This design was run with modified .lib files in place of the original ASAP7 PDK's. Gate delays, capacitances and power were changed (see the excerpt below), so these are not the results of the original ASAP7. The PDK's .lef, .gds and wire RC files are unchanged.

File: src/rtl/jk_cmd_gen_if.sv
// Request/command bundle between the raw request lines, enables and the
// JK command stage outputs.
interface jk_cmd_gen_if;
    logic       req_set;
    logic       req_clr;
    logic       req_tgl;
    logic       en;
    logic       conflict_clr;
    logic       j;
    logic       k;
    logic       conflict;
    logic [7:0] cmd_cnt;

    modport master (
        output req_set, req_clr, req_tgl, en, conflict_clr,
        input  j, k, conflict, cmd_cnt
    );

    modport slave (
        input  req_set, req_clr, req_tgl, en, conflict_clr,
        output j, k, conflict, cmd_cnt
    );
endinterface

File: src/rtl/jk_cmd_gen.sv
// Synchronises, debounces and edge-detects three raw request lines, then
// arbitrates them into a registered single-cycle {j,k} command.
module jk_cmd_gen #(
    parameter int unsigned DEBOUNCE_CYCLES = 16,
    parameter int unsigned CNT_W           = 5
) (
    input logic        clk,
    input logic        rst_n,
    jk_cmd_gen_if.slave bus
);

    typedef enum logic [1:0] {StLow, StRise, StHigh, StFall} deb_state_e;

    localparam logic [CNT_W-1:0] CntLast = CNT_W'(DEBOUNCE_CYCLES - 1);
    localparam logic [CNT_W-1:0] CntOne  = CNT_W'(1);

    // Channel order: 0 = set, 1 = clear, 2 = toggle.
    logic [2:0] req;
    logic [2:0] evt;

    assign req = {bus.req_tgl, bus.req_clr, bus.req_set};

    for (genvar ch = 0; ch < 3; ch++) begin : g_chan
        logic             sync1_q, sync2_q;
        deb_state_e       state_q, state_d;
        logic [CNT_W-1:0] cnt_q, cnt_d;
        logic             evt_q, evt_d;

        always_ff @(posedge clk or negedge rst_n) begin
            if (!rst_n) begin
                sync1_q <= 1'b0;
                sync2_q <= 1'b0;
                state_q <= StLow;
                cnt_q   <= '0;
                evt_q   <= 1'b0;
            end else begin
                sync1_q <= req[ch];
                sync2_q <= sync1_q;
                state_q <= state_d;
                cnt_q   <= cnt_d;
                evt_q   <= evt_d;
            end
        end

        // The sample that leaves a stable state counts as the first of the run.
        always_comb begin
            state_d = state_q;
            cnt_d   = cnt_q;
            evt_d   = 1'b0;
            unique case (state_q)
                StLow: begin
                    if (sync2_q) begin
                        cnt_d   = CntOne;
                        state_d = StRise;
                    end
                end
                StRise: begin
                    if (!sync2_q) begin
                        cnt_d   = '0;
                        state_d = StLow;
                    end else if (cnt_q == CntLast) begin
                        state_d = StHigh;
                        evt_d   = 1'b1;
                    end else begin
                        cnt_d = cnt_q + CntOne;
                    end
                end
                StHigh: begin
                    if (!sync2_q) begin
                        cnt_d   = CntOne;
                        state_d = StFall;
                    end
                end
                StFall: begin
                    if (sync2_q) begin
                        cnt_d   = '0;
                        state_d = StHigh;
                    end else if (cnt_q == CntLast) begin
                        state_d = StLow;
                    end else begin
                        cnt_d = cnt_q + CntOne;
                    end
                end
                default: state_d = StLow;
            endcase
        end

        assign evt[ch] = evt_q;
    end

    logic       j_q, j_d;
    logic       k_q, k_d;
    logic       conflict_q, conflict_d;
    logic [7:0] cmd_cnt_q, cmd_cnt_d;

    always_comb begin
        j_d = 1'b0;
        k_d = 1'b0;
        if (evt[2]) begin
            j_d = 1'b1;
            k_d = 1'b1;
        end else if (evt[0] && !evt[1]) begin
            j_d = 1'b1;
        end else if (evt[1] && !evt[0]) begin
            k_d = 1'b1;
        end
        if (!bus.en) begin
            j_d = 1'b0;
            k_d = 1'b0;
        end

        // A new conflict outranks a simultaneous clear, and is flagged even when disabled.
        conflict_d = conflict_q;
        if (bus.conflict_clr) conflict_d = 1'b0;
        if (evt[0] && evt[1]) conflict_d = 1'b1;

        cmd_cnt_d = cmd_cnt_q + ((j_d || k_d) ? 8'd1 : 8'd0);
    end

    always_ff @(posedge clk or negedge rst_n) begin
        if (!rst_n) begin
            j_q        <= 1'b0;
            k_q        <= 1'b0;
            conflict_q <= 1'b0;
            cmd_cnt_q  <= 8'd0;
        end else begin
            j_q        <= j_d;
            k_q        <= k_d;
            conflict_q <= conflict_d;
            cmd_cnt_q  <= cmd_cnt_d;
        end
    end

    assign bus.j        = j_q;
    assign bus.k        = k_q;
    assign bus.conflict = conflict_q;
    assign bus.cmd_cnt  = cmd_cnt_q;

endmodule
File: src/flat_wrapper.sv
// flat-port wrapper written by rule: the top's interface ports become plain ports
module jk_cmd_gen_flat 
#(
    parameter int unsigned DEBOUNCE_CYCLES = 16,
    parameter int unsigned CNT_W           = 5
)
  (clk, rst_n, bus_req_set, bus_req_clr, bus_req_tgl, bus_en, bus_conflict_clr, bus_j, bus_k, bus_conflict, bus_cmd_cnt);
  jk_cmd_gen_if bus_i ();
  input logic clk;
  input logic rst_n;
  input wire logic [$bits(bus_i.req_set)-1:0] bus_req_set;
  input wire logic [$bits(bus_i.req_clr)-1:0] bus_req_clr;
  input wire logic [$bits(bus_i.req_tgl)-1:0] bus_req_tgl;
  input wire logic [$bits(bus_i.en)-1:0] bus_en;
  input wire logic [$bits(bus_i.conflict_clr)-1:0] bus_conflict_clr;
  output wire logic [$bits(bus_i.j)-1:0] bus_j;
  output wire logic [$bits(bus_i.k)-1:0] bus_k;
  output wire logic [$bits(bus_i.conflict)-1:0] bus_conflict;
  output wire logic [$bits(bus_i.cmd_cnt)-1:0] bus_cmd_cnt;
  assign bus_i.req_set = bus_req_set;
  assign bus_i.req_clr = bus_req_clr;
  assign bus_i.req_tgl = bus_req_tgl;
  assign bus_i.en = bus_en;
  assign bus_i.conflict_clr = bus_conflict_clr;
  assign bus_j = bus_i.j;
  assign bus_k = bus_i.k;
  assign bus_conflict = bus_i.conflict;
  assign bus_cmd_cnt = bus_i.cmd_cnt;
  jk_cmd_gen #(.DEBOUNCE_CYCLES(DEBOUNCE_CYCLES), .CNT_W(CNT_W)) u_core (.clk(clk), .rst_n(rst_n), .bus(bus_i));
endmodule
File: config.mk
export PLATFORM = asap7
export DESIGN_NAME = jk_cmd_gen_flat
export DESIGN_NICKNAME = d
export VERILOG_FILES = /design/src/rtl/jk_cmd_gen_if.sv /design/src/rtl/jk_cmd_gen.sv /design/src/flat_wrapper.sv
export SDC_FILE = /design/constraint.sdc
export NUM_CORES = 1
export LEC_CHECK = 0
export BUFFER_PORTS_ARGS = -buffer_cell BUFx2_ASAP7_75t_R
export CAP_MARGIN = 20
export CELL_PAD_IN_SITES_DETAIL_PLACEMENT = 0
export CELL_PAD_IN_SITES_GLOBAL_PLACEMENT = 2
export CORE_UTILIZATION = 41
export CORNER = TC
export CTS_CLUSTER_DIAMETER = 40
export DETAILED_ROUTE_END_ITERATION = 6
export PLACE_DENSITY = 0.78
export SLEW_MARGIN = 20
export SYNTH_ARGS = -nofsm -noshare
export SYNTH_HDL_FRONTEND = slang
export SYNTH_SLANG_ARGS = --single-unit
export TC_NLDM_LIB_FILES = /design/modified/asap7sc7p5t_AO_RVT_TT_nldm_211120.lib /design/modified/asap7sc7p5t_INVBUF_RVT_TT_nldm_220122.lib /design/modified/asap7sc7p5t_OA_RVT_TT_nldm_211120.lib /design/modified/asap7sc7p5t_SIMPLE_RVT_TT_nldm_211120.lib /design/modified/asap7sc7p5t_SEQ_RVT_TT_nldm_220123.lib
File: constraint.sdc
# times in ps, capacitances in fF
create_clock -name clk -period 220 [get_ports clk]
set_clock_uncertainty 15 [all_clocks]
set_input_delay 11 -clock clk [delete_from_list [all_inputs] [get_ports clk]]
set_output_delay 11 -clock clk [all_outputs]
set_load 1 [all_outputs]
File: asap7_excerpts/config.mk
# Excerpt of asap7/config.mk
# A value set with ?= is a default, which the design's own settings replace.
export DONT_USE_CELLS          = *x1p*_ASAP7* *xp*_ASAP7*
export DONT_USE_CELLS          += SDF* ICG*
export IO_PLACER_H             ?= M4
export IO_PLACER_V             ?= M5
export PLACE_DENSITY ?= 0.60
export MIN_ROUTING_LAYER       ?= M2
export MIN_CLK_ROUTING_LAYER   ?= M4
export MAX_ROUTING_LAYER       ?= M7
File: asap7_excerpts/tech.lef
# Excerpt of asap7/lef/asap7_tech_1x_201209.lef
LAYER M1
  TYPE ROUTING ;
  DIRECTION VERTICAL ;
  PITCH 0.036 ;
  WIDTH 0.018 ;
END M1
LAYER M2
  TYPE ROUTING ;
  DIRECTION HORIZONTAL ;
  WIDTH 0.018 ;
  PITCH 0.045 0.036 ;
END M2
LAYER M3
  TYPE ROUTING ;
  DIRECTION VERTICAL ;
  PITCH 0.036 ;
  WIDTH 0.018 ;
END M3
LAYER M4
  TYPE ROUTING ;
  DIRECTION HORIZONTAL ;
  PITCH 0.048 ;
  WIDTH 0.024 ;
END M4
LAYER M5
  TYPE ROUTING ;
  DIRECTION VERTICAL ;
  PITCH 0.048 ;
  WIDTH 0.024 ;
END M5
LAYER M6
  TYPE ROUTING ;
  DIRECTION HORIZONTAL ;
  PITCH 0.064 ;
  WIDTH 0.032 ;
END M6
LAYER M7
  TYPE ROUTING ;
  DIRECTION VERTICAL ;
  PITCH 0.064 ;
  WIDTH 0.032 ;
  TYPE ROUTING ;
  DIRECTION VERTICAL ;
END M7
# Excerpt of asap7/lef/asap7sc7p5t_28_R_1x_220121a.lef
SITE asap7sc7p5t
  CLASS CORE ;
  SIZE 0.054 BY 0.270 ;
END asap7sc7p5t
File: asap7_excerpts/setRC.tcl
# Excerpt of asap7/setRC.tcl
# kohm/um and fF/um, for estimates until the routed wires are extracted.
set_layer_rc -layer M2 -resistance 4.62311E-02 -capacitance 1.84542E-01
set_layer_rc -layer M3 -resistance 3.63251E-02 -capacitance 1.53955E-01
set_layer_rc -layer M4 -resistance 2.03083E-02 -capacitance 1.89434E-01
set_layer_rc -layer M5 -resistance 1.93005E-02 -capacitance 1.71593E-01
set_layer_rc -layer M6 -resistance 1.18619E-02 -capacitance 1.76146E-01
set_layer_rc -layer M7 -resistance 1.25311E-02 -capacitance 1.47030E-01
set_wire_rc -signal -resistance 3.23151E-02 -capacitance 1.73323E-01
set_wire_rc -clock -resistance 5.13971E-02 -capacitance 1.44549E-01
File: asap7_excerpts/modified/cells.lib
/* Modified .lib (not the original ASAP7 values) */
/* An excerpt, not the whole library; the values are the modified ones that the flow read. It holds,
   for a selection of cell families, the type with the most total area after synthesis (run 1). It
   also covers part of the worst setup path after synthesis (run 1). Delay tables are given for some
   arcs of that path, cut to the rows and columns near its slews and loads. Where several tables fit
   an arc's edges, the slowest sets its delay; tables that set no delay on this path are left out.
   Further tables are examples, with their first few index points only. All files have the units and
   conditions of the first. Everything else is left out. */
/* /design/modified/asap7sc7p5t_AO_RVT_TT_nldm_211120.lib (modified) */
library (asap7sc7p5t_AO_RVT_TT_nldm_211120) {
  delay_model : table_lookup;
  capacitive_load_unit (1,ff);
  leakage_power_unit : "1pW";
  time_unit : "1ps";
  voltage_unit : "1V";
  nom_voltage : 0.7;
  lu_table_template (delay_template_7x7_x1) {
    variable_1 : input_net_transition;
    variable_2 : total_output_net_capacitance;
  }
  cell (AO21x2_ASAP7_75t_R) {
    area : 0.10206;
    pin (Y) {
      direction : output;
      function : "(A1 * A2) + (B)";
      timing () {
        related_pin : "B";
        timing_sense : positive_unate;
        timing_type : combinational;
        when : "(!A1 * A2)";
        cell_rise (delay_template_7x7_x1) {
          index_1 ("10, 20, 40");
          index_2 ("1.44, 2.88, 5.76");
          values ( \
            "15.7027, 18.6676, 24.0313", \
            "18.6234, 21.5646, 26.9585", \
            "23.1949, 26.111, 31.6513" \
          );
        }
      }
    }
    pin (A1) {
      direction : input;
      capacitance : 0.611973;
    }
    pin (A2) {
      direction : input;
      capacitance : 0.62898;
    }
    pin (B) {
      direction : input;
      capacitance : 0.629691;
    }
  }
  cell (AOI21x1_ASAP7_75t_R) {
    area : 0.11664;
    leakage_power () {
      value : 57.1316;
    }
    pin (Y) {
      direction : output;
      function : "(!A1 * !B) + (!A2 * !B)";
      timing () {
        related_pin : "A2";
        timing_sense : negative_unate;
        timing_type : combinational;
        cell_rise (delay_template_7x7_x1) {
          index_1 ("20, 40, 80");
          index_2 ("0.36, 0.72");
          values ( \
            "11.2222, 12.7047", \
            "14.1069, 15.9088", \
            "18.0401, 20.45" \
          );
        }
      }
    }
    pin (A1) {
      direction : input;
      capacitance : 1.22377;
    }
    pin (A2) {
      direction : input;
      capacitance : 1.05962;
    }
    pin (B) {
      direction : input;
      capacitance : 1.24781;
    }
  }
}
/* /design/modified/asap7sc7p5t_INVBUF_RVT_TT_nldm_220122.lib (modified) */
library (asap7sc7p5t_INVBUF_RVT_TT_nldm_211120) {
  lu_table_template (delay_template_7x7_x1) {
    variable_1 : input_net_transition;
    variable_2 : total_output_net_capacitance;
  }
  power_lut_template (power_template_7x7_x1) {
    variable_1 : input_transition_time;
    variable_2 : total_output_net_capacitance;
  }
  cell (INVx1_ASAP7_75t_R) {
    area : 0.04374;
    leakage_power () {
      value : 28.1373;
    }
    pin (Y) {
      direction : output;
      function : "!A";
      timing () {
        related_pin : "A";
        timing_sense : negative_unate;
        timing_type : combinational;
        cell_rise (delay_template_7x7_x1) {
          index_1 ("5, 10, 20");
          index_2 ("0.72, 1.44, 2.88");
          values ( \
            "3.45357, 4.92063, 7.78775", \
            "4.34968, 5.80795, 8.65645", \
            "5.7966, 7.6343, 10.5823" \
          );
        }
      }
      internal_power () {
        related_pin : "A";
        rise_power (power_template_7x7_x1) {
          index_1 ("5, 10, 20");
          index_2 ("0.72, 1.44");
          values ( \
            "0.0765929, 0.0785969", \
            "0.0732293, 0.0751199", \
            "0.07205, 0.0732451" \
          );
        }
      }
    }
    pin (A) {
      direction : input;
      capacitance : 0.545537;
    }
  }
}
/* /design/modified/asap7sc7p5t_OA_RVT_TT_nldm_211120.lib (modified) */
library (asap7sc7p5t_OA_RVT_TT_nldm_211120) {
  lu_table_template (delay_template_7x7_x1) {
    variable_1 : input_net_transition;
    variable_2 : total_output_net_capacitance;
  }
  power_lut_template (power_template_7x7_x1) {
    variable_1 : input_transition_time;
    variable_2 : total_output_net_capacitance;
  }
  cell (OAI21x1_ASAP7_75t_R) {
    area : 0.11664;
    leakage_power () {
      value : 60.2366;
    }
    pin (Y) {
      direction : output;
      function : "(!A1 * !A2) + (!B)";
      timing () {
        related_pin : "A1";
        timing_sense : negative_unate;
        timing_type : combinational;
        cell_rise (delay_template_7x7_x1) {
          index_1 ("5, 10, 20");
          index_2 ("0.72, 1.44");
          values ( \
            "5.37243, 6.85433", \
            "6.16127, 7.65804", \
            "7.7975, 9.37196" \
          );
        }
      }
      internal_power () {
        related_pin : "B";
        when : "(!A1 * A2)";
        rise_power (power_template_7x7_x1) {
          index_1 ("5, 10");
          index_2 ("0.72, 1.44");
          values ( \
            "0.190409, 0.192454", \
            "0.184863, 0.188567" \
          );
        }
      }
    }
    pin (A1) {
      direction : input;
      capacitance : 1.09015;
    }
    pin (A2) {
      direction : input;
      capacitance : 0.933447;
    }
    pin (B) {
      direction : input;
      capacitance : 1.22568;
    }
  }
}
/* /design/modified/asap7sc7p5t_SIMPLE_RVT_TT_nldm_211120.lib (modified) */
library (asap7sc7p5t_SIMPLE_RVT_TT_nldm_211120) {
  lu_table_template (delay_template_7x7_x1) {
    variable_1 : input_net_transition;
    variable_2 : total_output_net_capacitance;
  }
  cell (AND2x2_ASAP7_75t_R) {
    area : 0.08748;
    leakage_power () {
      value : 106.348;
    }
    pin (Y) {
      direction : output;
      function : "(A * B)";
      timing () {
        related_pin : "A";
        timing_sense : positive_unate;
        timing_type : combinational;
        cell_rise (delay_template_7x7_x1) {
          index_1 ("5, 10, 20");
          index_2 ("1.44, 2.88");
          values ( \
            "10.3994, 12.3171", \
            "11.0477, 12.9596", \
            "12.2832, 14.1918" \
          );
        }
      }
    }
    pin (A) {
      direction : input;
      capacitance : 0.507492;
    }
    pin (B) {
      direction : input;
      capacitance : 0.552638;
    }
  }
  cell (NAND2x1_ASAP7_75t_R) {
    area : 0.08748;
    leakage_power () {
      value : 68.4266;
    }
    pin (Y) {
      direction : output;
      function : "(!A) + (!B)";
      timing () {
        related_pin : "A";
        timing_sense : negative_unate;
        timing_type : combinational;
        cell_rise (delay_template_7x7_x1) {
          index_1 ("5, 10, 20");
          index_2 ("0.72, 1.44, 2.88");
          values ( \
            "8.82053, 11.3401, 16.2544", \
            "10.2786, 12.8809, 17.7788", \
            "13.3881, 15.9413, 20.8999" \
          );
        }
      }
    }
    pin (A) {
      direction : input;
      capacitance : 0.990183;
    }
    pin (B) {
      direction : input;
      capacitance : 0.990331;
    }
  }
  cell (NOR2x1_ASAP7_75t_R) {
    area : 0.08748;
    leakage_power () {
      value : 37.7489;
    }
    pin (Y) {
      direction : output;
      function : "(!A * !B)";
      timing () {
        related_pin : "A";
        timing_sense : negative_unate;
        timing_type : combinational;
        cell_rise (delay_template_7x7_x1) {
          index_1 ("5, 10, 20");
          index_2 ("0.72, 1.44, 2.88");
          values ( \
            "5.98252, 7.79102, 11.3538", \
            "6.95173, 8.77451, 12.3558", \
            "8.49057, 10.5189, 14.1194" \
          );
        }
      }
    }
    pin (A) {
      direction : input;
      capacitance : 1.15156;
    }
    pin (B) {
      direction : input;
      capacitance : 1.16976;
    }
  }
  cell (OR2x2_ASAP7_75t_R) {
    area : 0.08748;
    leakage_power () {
      value : 90.1116;
    }
    pin (Y) {
      direction : output;
      function : "(A) + (B)";
    }
    pin (A) {
      direction : input;
      capacitance : 0.592859;
    }
    pin (B) {
      direction : input;
      capacitance : 0.609294;
    }
  }
  cell (OR3x2_ASAP7_75t_R) {
    area : 0.10206;
    pin (Y) {
      direction : output;
      function : "(A) + (B) + (C)";
      timing () {
        related_pin : "C";
        timing_sense : positive_unate;
        timing_type : combinational;
        cell_fall (delay_template_7x7_x1) {
          index_1 ("10, 20");
          index_2 ("2.88, 5.76");
          values ( \
            "30.6451, 35.6579", \
            "32.185, 37.2232" \
          );
        }
      }
    }
    pin (A) {
      direction : input;
      capacitance : 0.692008;
    }
    pin (B) {
      direction : input;
      capacitance : 0.644801;
    }
    pin (C) {
      direction : input;
      capacitance : 0.67915;
    }
  }
  cell (TIEHIx1_ASAP7_75t_R) {
    area : 0.04374;
    leakage_power () {
      value : 0.762845;
    }
    pin (H) {
      direction : output;
      function : "1";
    }
  }
  cell (XNOR2x1_ASAP7_75t_R) {
    area : 0.17496;
    leakage_power () {
      value : 104.557;
    }
    pin (Y) {
      direction : output;
      function : "(A * B) + (!A * !B)";
      timing () {
        related_pin : "A";
        timing_sense : positive_unate;
        timing_type : combinational;
        when : "B";
        cell_rise (delay_template_7x7_x1) {
          index_1 ("5, 10, 20");
          index_2 ("0.72, 1.44");
          values ( \
            "16.0107, 17.8156", \
            "17.203, 18.9286", \
            "19.8033, 21.5201" \
          );
        }
      }
    }
    pin (A) {
      direction : input;
      capacitance : 1.32202;
    }
    pin (B) {
      direction : input;
      capacitance : 1.31922;
    }
  }
}
/* /design/modified/asap7sc7p5t_SEQ_RVT_TT_nldm_220123.lib (modified) */
library (asap7sc7p5t_SEQ_RVT_TT_nldm_220123) {
  lu_table_template (delay_template_7x7) {
    variable_1 : input_net_transition;
    variable_2 : total_output_net_capacitance;
  }
  power_lut_template (passive_power_template_7x1) {
    variable_1 : input_transition_time;
  }
  cell (DFFASRHQNx1_ASAP7_75t_R) {
    area : 0.37908;
    leakage_power () {
      value : 121.193;
    }
    pin (QN) {
      direction : output;
      function : "IQN";
      timing () {
        related_pin : "CLK";
        timing_sense : non_unate;
        timing_type : rising_edge;
        cell_fall (delay_template_7x7) {
          index_1 ("5, 10, 20");
          index_2 ("1.44, 2.88, 5.76");
          values ( \
            "45.9251, 53.1007, 63.7098", \
            "47.2877, 54.4669, 65.0759", \
            "49.9414, 57.1219, 67.7328" \
          );
        }
      }
    }
    pin (CLK) {
      direction : input;
      capacitance : 0.518447;
      internal_power () {
        when : "(!D * !RESETN * !SETN * !QN)";
        rise_power (passive_power_template_7x1) {
          index_1 ("5, 10");
          values ( \
            "0.160208, 0.158465" \
          );
        }
      }
    }
    pin (D) {
      direction : input;
      capacitance : 0.62908;
    }
    pin (RESETN) {
      direction : input;
      capacitance : 0.828565;
    }
    pin (SETN) {
      direction : input;
      capacitance : 1.20898;
    }
    ff (IQN,IQNN) {
      clear : "!SETN";
      clocked_on : "CLK";
      next_state : "!D";
      preset : "!RESETN";
    }
  }
}
(results with the modified .lib)
Word-level counts from Yosys, hierarchy flattened

Cells that the tools add are included.

Bits in registers: 41
Input port bits: 7
Output and inout bits: 11
Logic and storage cells: 121

Add/subtract/negate cells: 4
Eq/ne operators: 24
Multiplexer cells: 58
Reductions and logical operators: 16

Operators by type and width:

| kind                | number |
|---|---|
| $mux 5              | 15 |
| $pmux 5 s4          | 3 |
| $mux 2              | 18 |
| $pmux 2 s4          | 3 |
| $mux 1              | 19 |
| $add 5x1->5 const B | 3 |
| $eq 5x4->1 const B  | 3 |
| $eq 2x2->1 const B  | 6 |
| $reduce_and 4->1    | 3 |
| $ne 3x1->1 const B  | 3 |
| $ne 3x3->1 const B  | 3 |
| $add 8x8->8         | 1 |
| $eq 2x1->1 const B  | 3 |
| $logic_not 2->1     | 3 |
| $ne 2x1->1 const B  | 3 |
| $ne 2x2->1 const B  | 3 |
| $reduce_and 2->1    | 3 |
| $logic_and 1x1->1   | 3 |
| $logic_not 1->1     | 2 |
| $reduce_bool 2->1   | 1 |
| $logic_or 1x1->1    | 1 |

Depth between registers and ports, before layout

Gate-level depths: netlist (run 1).

Depth in word-level cells: 9
Depth in mapped cells: 4
Depth with buffers taken out: 4

Worst setup path before layout (run 1)

No wires, ideal clock.

Path kind: register -> register
From: register u_core.g_chan[1].cnt_q[0]
To: register u_core.g_chan[1].cnt_q[0]
Library setup time: 14.8 ps
Data arrival time: 149.3 ps
Required time: 190.2 ps
Slack: 40.8 ps
Cell stages (with the launch flop): 5
Path buffers: 0
Clock period less this slack: 179.2 ps
Cell sequence: DFFASRHQNx1 OR3x1 OR3x2 AOI21x1 AO21x2

Cells in the longest elaborated chain, start to end: 4
Elaborated cells on any way between the ends: 6
Classes of those cells: 1 x add/sub; 1 x eq/ne; 4 x mux

RTL lines:

| what                                             | line                               | source |
|---|---|---|
| start, declared                                  | jk_cmd_gen.sv:26                   | `logic [CNT_W-1:0] cnt_q, cnt_d;` |
| start signal, assigned                           | jk_cmd_gen.sv:40                   | `cnt_q <= cnt_d;` |
| $add 5x1->5 / $eq 5x4->1 (equally long branches) | --                                 |  |
| $mux 5 *                                         | jk_cmd_gen.sv:61, jk_cmd_gen.sv:78 |  |
| $mux 5 (on tied branches)                        | jk_cmd_gen.sv:75, jk_cmd_gen.sv:58 |  |
| $pmux 5 s4 *                                     | jk_cmd_gen.sv:50                   | `unique case (state_q)` |

Every way passes the cells marked *; elsewhere a longest branch is shown, timed or not.
A chain may end at the register's enable or synchronous reset.

Final worst setup path (run 1)

From: register u_core.g_chan[1].cnt_q[0]
To: register u_core.g_chan[1].state_q[1]

Cells in the longest elaborated chain, start to end: 3
Elaborated cells on any way between the ends: 4
Classes of those cells: 3 x eq/ne; 1 x reduce/logical

RTL lines:

| what                                                      | line                               | source |
|---|---|---|
| $eq 5x4->1 *                                              | jk_cmd_gen.sv:61, jk_cmd_gen.sv:78 |  |
| $ne 3x1->1 (no line) / $ne 3x3->1 (equally long branches) | --                                 |  |
| $reduce_and 4->1 (no line) *                              | --                                 |  |
| end signal, assigned                                      | jk_cmd_gen.sv:33                   | `state_q <= StLow;` |
| end signal, assigned                                      | jk_cmd_gen.sv:39                   | `state_q <= state_d;` |
| end, declared                                             | jk_cmd_gen.sv:25                   | `deb_state_e state_q, state_d;` |

Marked as above.

Cells and area after synthesis (run 1), for the excerpt's cell types

Instances and area:

| library cell     | number | area of all instances (µm²) |
|---|---|---|
| DFFASRHQNx1      | 41     | 15.542 |
| INVx1            | 34     | 1.487 |
| OAI21x1          | 11     | 1.283 |
| AOI21x1          | 8      | 0.933 |
| XNOR2x1          | 5      | 0.875 |
| NOR2x1           | 9      | 0.787 |
| AND2x2           | 8      | 0.700 |
| OR2x2            | 8      | 0.700 |
| AO21x2           | 3      | 0.306 |
| OR3x2            | 2      | 0.204 |
| NAND2x1          | 1      | 0.087 |
| TIEHIx1          | 1      | 0.044 |
| other types (10) | 45     | 4.986 |
| total            | 176    | 27.935 |

Slew, load and delay along the worst setup path after synthesis (run 1)

No wires, ideal clock.

Path kind: register -> register
Launch clock arrival: 0.0 ps

Arc by arc:

| library cell | timing arc | edge in and out | input slew (ps) | fanout | output load (fF) | cell delay (ps) | output arrival (ps) |
|---|---|---|---|---|---|---|---|
| DFFASRHQNx1  | CLK->QN    | rise->fall      | 0.0             | 5      | 3.51             | 54.0            | 54.0 |
| OR3x1        | A->Y       | fall->fall      | 33.3            | 4      | 2.55             | 31.5            | 85.6 |
| OR3x2        | C->Y       | fall->fall      | 18.4            | 5      | 5.25             | 36.1            | 121.7 |
| AOI21x1      | A2->Y      | fall->rise      | 21.0            | 1      | 0.62             | 12.5            | 134.1 |
| AO21x2       | B->Y       | rise->rise      | 14.0            | 1      | 0.63             | 15.2            | 149.3 |

Data arrival time: 149.3 ps
Required time: 190.2 ps
Slack: 40.8 ps

(results with the modified .lib)
==> flow_summary.ini, run 1 <==
[pwr]
power.switching_mw = 0.1197
clock_power_share_pct = 38.5
switching_share_pct = 48.97
seqPwrFrac_pct = 42.9
ir_worst_vdd_mv = 1.867
p_leak_nw = 12.52
internal-power_mw = 0.1247
power_density_nw_per_um2 = 6945
power_frac_comb_pct = 18.6

[routing]
routed_wl_um = 425
vias = 1761
wl_per_cell_um = 1.300
drc = 0
wl_m4_um = 28
ant_nets = 0
wl_m2_um = 161
dr_wl_m3_um = 220
first_pass_iters = 3
viasPerCell = 5.385
drt_iter0_drc = 14

[clocking]
cts_buffers = 5
htree_levels = 2
cts_tree = done
clk_pin_slew_ps = 38
clock_sinks = 41
clockBufferDepth = 2
cts.repair.resized = 0
insertion_delay_ps = 52
cts_setup_buffers = 0
root_buffer = BUFx2

[layout]
final_nets = 273
n_antenna_cell = 0
layout-drive-gt1-share_pct = 33.71
final_util_pct = 52.94
syn_to_final_growth_pct = 25.99

[timing]
min_period_ps = 190.5
timing.fmax_mhz = 5250
maxSlewViolCount = 0
finalHoldViolations = 0
fin_setup_tns_ps = 0
grt_setup_unrepaired = no
tightest_slew_ps = 96.30
slew_headroom_pct = 69.91
setup_viol = 0
period_share_pct = 86.58

[die]
dieHeight_um = 10.25
fp.coreArea_sq_um = 66.48
fp-row-count = 30
die_x_um = 10.25
start_util_pct = 42.02
fp.dieArea_sq_um = 105.1
io_pins = 18

[critical_path]
startpoint_type = flop
r2r-start = u_core.g_chan[1].cnt_q[0]$_DFFE_PN0P_
crit_path_end_kind = flop
crit_type = flop to flop
worst_ep_required_time_ps = 241
worstSetupStartpoint = u_core.g_chan[1].cnt_q[0]$_DFFE_PN0P_
crit_path_max_fanout = 5
cp.arrival_ps = 212

[global_route]
grt_pass1_wl_um = 737
grt_overflow_total = 0
grt_max_degree = 23
grt_pass1_vias = 1735
gr-usage-all-layers_pct = 5.547

[synthesis]
synthFlopType = DFFASRHQNx1
ys_warn_count = 1
yosysMostFrequentCell = DFFASRHQNx1
synthTopCellsByCount = DFFASRHQNx1, INVx1, OAI21x1
ys_ff_latch = 41
netlist_instances = 176
synth_area_sq_um = 27.94
ys_seq_area_share_pct = 55.64
synth_top_cell_by_area = DFFASRHQNx1
synthArstFlopShare_pct = 100.0
synth_cell_types = 22
avgSynthCellArea_sq_um = 0.1587
synth_area_leaders = DFFASRHQNx1, INVx1, OAI21x1
synth_top_area_share_pct = 55.64

[place]
hpwl_um = 296.8
gp_congestion = 0.4946
port_buffers = 17

[run_status]
outcome = completed

[worst_hold_path]
hold_class = primary input to async pin

[job]
maxCapViolations = 0
==> cell usage in the layout (no fill, tap or decap), drive strengths merged <==
| master | Yosys | final |
|---|---|---|
| NAND2 | 1 | 1 |
| INV | 34 | 37 |
| AOI21 | 8 | 8 |
| OAI22 | 1 | 1 |
| AO22 | 6 | 6 |
| NOR2 | 9 | 9 |
| OAI21 | 11 | 11 |
| XNOR2 | 10 | 10 |
| TIEHI | 1 | 41 |
| AO21 | 12 | 12 |
| DFFASRHQN | 41 | 41 |
| AO32 | 2 | 2 |
| BUF | 0 | 48 |
| AND3 | 3 | 3 |
| OR3 | 9 | 9 |
| OA21 | 7 | 7 |
| OR4 | 4 | 4 |
| OR2 | 8 | 8 |
| AND2 | 9 | 9 |
==> cells by family after synthesis <==
kind of cell,synth area share [%]
and+or+nand+nor,13.99
buffers and inverters,5.324
AOI/OAI and AO/OA,18.89
xor gates and xnor gates,6.002
DFF,55.64
other,0.1566
==> flip-flops by register name, indices dropped and copies added (netlist names) <==
signal / count
u_core.g_chan.sync2_q: 3
u_core.g_chan.cnt_q: 15
u_core.g_chan.evt_q: 3
u_core.bus.k: 1
u_core.g_chan.state_q: 6
u_core.bus.conflict: 1
u_core.bus.j: 1
u_core.bus.cmd_cnt: 8
u_core.g_chan.sync1_q: 3
==> per-layer routing <==
layer / up-vias / part of all wire [%] / global-route usage (%)
M7: - / 0 / 0
M6: 0 / 0 / 0
M5: 0 / 3.5 / 1.864
M4: 18 / 6.6 / 1.951
M3: 58 / 52 / 11.56
M2: 984 / 38 / 11.68
M1: 701 / - / -
==> area by class of cell <==
cell class                 count  area [sq um]
inverter                      34         1.487
fill                         362         31.29
clock buffer                   5        0.3645
multi-input combinational    100         10.86
tie                           41         1.793
sequential                    41         15.54
clock inverter                 3        0.1895
timing repair buffer          43         3.208
tap                           60         1.750
==> worst max-delay path: stages (launching register included) <==
cell	delay, ps
DFFASRHQNx1	64
OR3x1	33
OR3x2	37
OA21x2	15
AOI21x1	10
==> power by group through the flow <==
stage / Sequential (mW) / Clock (mW) / Combinational [mW]
floorplan: 0.107 / 0 / 0.0299
global route: 0.106 / 0.103 / 0.0491
detailed placement: 0.108 / 0 / 0.0406
global placement: 0.108 / 0 / 0.0397
CTS: 0.105 / 0.0976 / 0.0452
finish: 0.105 / 0.0941 / 0.0453
==> metrics by stage <==
stage          hold slack (ps)  instance area (sq um)  power [mW]  setup WS [ps]  std cells
3_5_place_dp             2.411                  32.82      0.1486          35.09        294
4_1_cts                  1.066                  35.12      0.2478          29.45        326
6_report                 3.717                  35.20      0.2444          29.52        327
3_3_place_gp             2.325                  32.82      0.1477          37.01        294
2_1_floorplan           -20.72                  29.68      0.1368          40.84        216
5_1_grt                 0.6219                  35.20      0.2581          25.16        327
==> worst paths after layout <==
| kind | end | slack, ps | cells past startpoint |
|---|---|---|---|
| max | u_core.g_chan[1].state_q[1]$_DFFE_PN0P_ | 30 | 4 |
| min | u_core.bus.cmd_cnt[4]$_DFF_PN0_ | 4 | 5 |
| max in group asynchronous | u_core.g_chan[1].state_q[1]$_DFFE_PN0P_ | 139 | 5 |
| max reg2reg | u_core.g_chan[1].state_q[1]$_DFFE_PN0P_ | 30 | 4 |
| min in group clk | u_core.bus.conflict$_DFFE_PN0P_ | 4 | 6 |
| min reg2reg | u_core.g_chan[1].sync2_q$_DFF_PN0_ | 12 | 1 |
==> what timing repair did <==
item	CTS	global route
endpoints found under the hold margin	36	1
endpoints found under the setup margin	0	0
hold buffers	24	1
No activity file was read; power rests on OpenSTA's default activity.
==> inputs of run 2 (changes only) <==
clock period = 210 ps   (was 220 ps; I/O delays follow)
(results with the modified .lib)
==> flow_summary.ini, run 2 (same netlist as run 1, synthesis figures left out) <==
[run_status]
outcome = completed

[global_route]
gr-usage-all-layers_pct = 5.430
grt_pass1_vias = 1748
grt_overflow_total = 0
grt_max_degree = 28
grt_pass1_wl_um = 722

[critical_path]
cp.arrival_ps = 212
worst_ep_required_time_ps = 232
r2r-start = u_core.g_chan[1].cnt_q[0]$_DFFE_PN0P_
startpoint_type = flop
crit_path_max_fanout = 5
crit_type = flop to flop
crit_path_end_kind = flop
worstSetupStartpoint = u_core.g_chan[1].cnt_q[0]$_DFFE_PN0P_

[layout]
top_register = u_core.g_chan.cnt_q
final_common_cell = BUFx2
syn_to_final_growth_pct = 26.05
final_nets = 274
layout-drive-gt1-share_pct = 33.71
multi_input_area_sq_um = 10.86
n_antenna_cell = 0
final-seq-area_sq_um = 15.54
largest_reg_flops = 15
num-fill-cells = 382
layout_common_cells = BUFx2, DFFASRHQNx1, TIEHIx1

[clocking]
cts.repair.resized = 0
cts_tree = done
root_buffer = BUFx2
insertion_delay_ps = 51
cts_setup_buffers = 0
clockBufferDepth = 2
clk_pin_slew_ps = 34
htree_levels = 2
clock_sinks = 41
postCtsHoldBufs = 24
cts_buffers = 5

[pwr]
internal-power_mw = 0.1298
seqPwrFrac_pct = 43.7
clock_power_share_pct = 36.6
ir_worst_vdd_mv = 2.599
p_leak_nw = 12.59
power.switching_mw = 0.1198
power_density_nw_per_um2 = 7090
switching_share_pct = 48.01
power_frac_comb_pct = 19.8
p_total_mw = 0.2496

[timing]
setup_viol = 0
finalHoldViolations = 0
fin_setup_tns_ps = 0
maxSlewViolCount = 0
min_period_ps = 189.9
slew_headroom_pct = 79.38
tightest_slew_ps = 65.98
grt_setup_unrepaired = no
period_share_pct = 90.42
timing.fmax_mhz = 5267

[die]
fp.coreArea_sq_um = 66.48
fp.dieArea_sq_um = 105.1
dieHeight_um = 10.25
start_util_pct = 42.02
io_pins = 18
fp-row-count = 30
die_x_um = 10.25

[place]
gp_congestion = 0.4900
hpwl_um = 303.5
port_buffers = 17

[worst_hold_path]
hold_class = primary input to async pin

[routing]
viasPerCell = 5.443
drc = 0
first_pass_iters = 2
wl_per_cell_um = 1.232
ant_nets = 0
drt_iter0_drc = 15
routed_wl_um = 403
vias = 1780

[job]
maxCapViolations = 0
==> run 2: area by class of cell <==
type                            instances  area share [%]
Timing Repair Buffer                   44           9.400
Tap cell                               60           4.969
Sequential cell                        41           44.14
Multi-Input combinational cell        100           30.85
Clock inverter                          2          0.2899
Inverter                               34           4.224
Clock buffer                            5           1.035
Tie cell                               41           5.093
==> run 2: routing by layer <==
metal / global-route usage (%) / up-vias / wire length [um]
M3: 11.43 / 53 / 209
M6: 0 / 0 / 0
M1: - / 700 / -
M2: 11.42 / 1013 / 157
M5: 1.657 / 0 / 12
M7: 0 / - / 0
M4: 1.951 / 14 / 23
==> run 2: critical path, stage by stage, from the launching register on <==
cell and delay (ps):
DFFASRHQNx1 64, OR3x1 33, OR3x2 37, OAI21x1 6, AO22x2 20
==> run 2: power by group through the flow <==
stage	clock network (mW)	registers, mW	logic (mW)
after detailed placement	0	0.112	0.0448
after global placement	0	0.112	0.0437
after global routing	0.101	0.110	0.0533
after floorplan	0	0.112	0.0314
final	0.0913	0.109	0.0494
after CTS	0.0949	0.109	0.0495
==> run 2: final timing paths <==
kind / endpoint / slack, ps / cells past startpoint
max: u_core.g_chan[1].cnt_q[1]$_DFFE_PN0P_ / 20 / 4
min: u_core.g_chan[1].state_q[0]$_DFFE_PN0P_ / 2 / 5
max reg2reg: u_core.g_chan[1].cnt_q[1]$_DFFE_PN0P_ / 20 / 4
min reg2reg: u_core.g_chan[1].sync2_q$_DFF_PN0_ / 13 / 1
max in group asynchronous: u_core.g_chan[2].state_q[0]$_DFFE_PN0P_ / 145 / 5
min in group clk: u_core.bus.j$_DFF_PN0_ / 3 / 5
==> run 2: stage by stage <==
| step | utilization [%] | worst slack [ps] | std cells | area (sq um) | hold WS [ps] |
|---|---|---|---|---|---|
| global route | 52.96 | 17.61 | 327 | 35.21 | 1.115 |
| floorplan | - | 30.84 | 216 | 29.68 | -21.22 |
| CTS | 52.96 | 21.14 | 327 | 35.21 | 2.273 |
| global placement | 49.63 | 27.15 | 296 | 32.99 | 1.802 |
| detailed placement | 49.63 | 24.09 | 296 | 32.99 | 1.847 |
| finish | 52.96 | 20.12 | 327 | 35.21 | 1.863 |
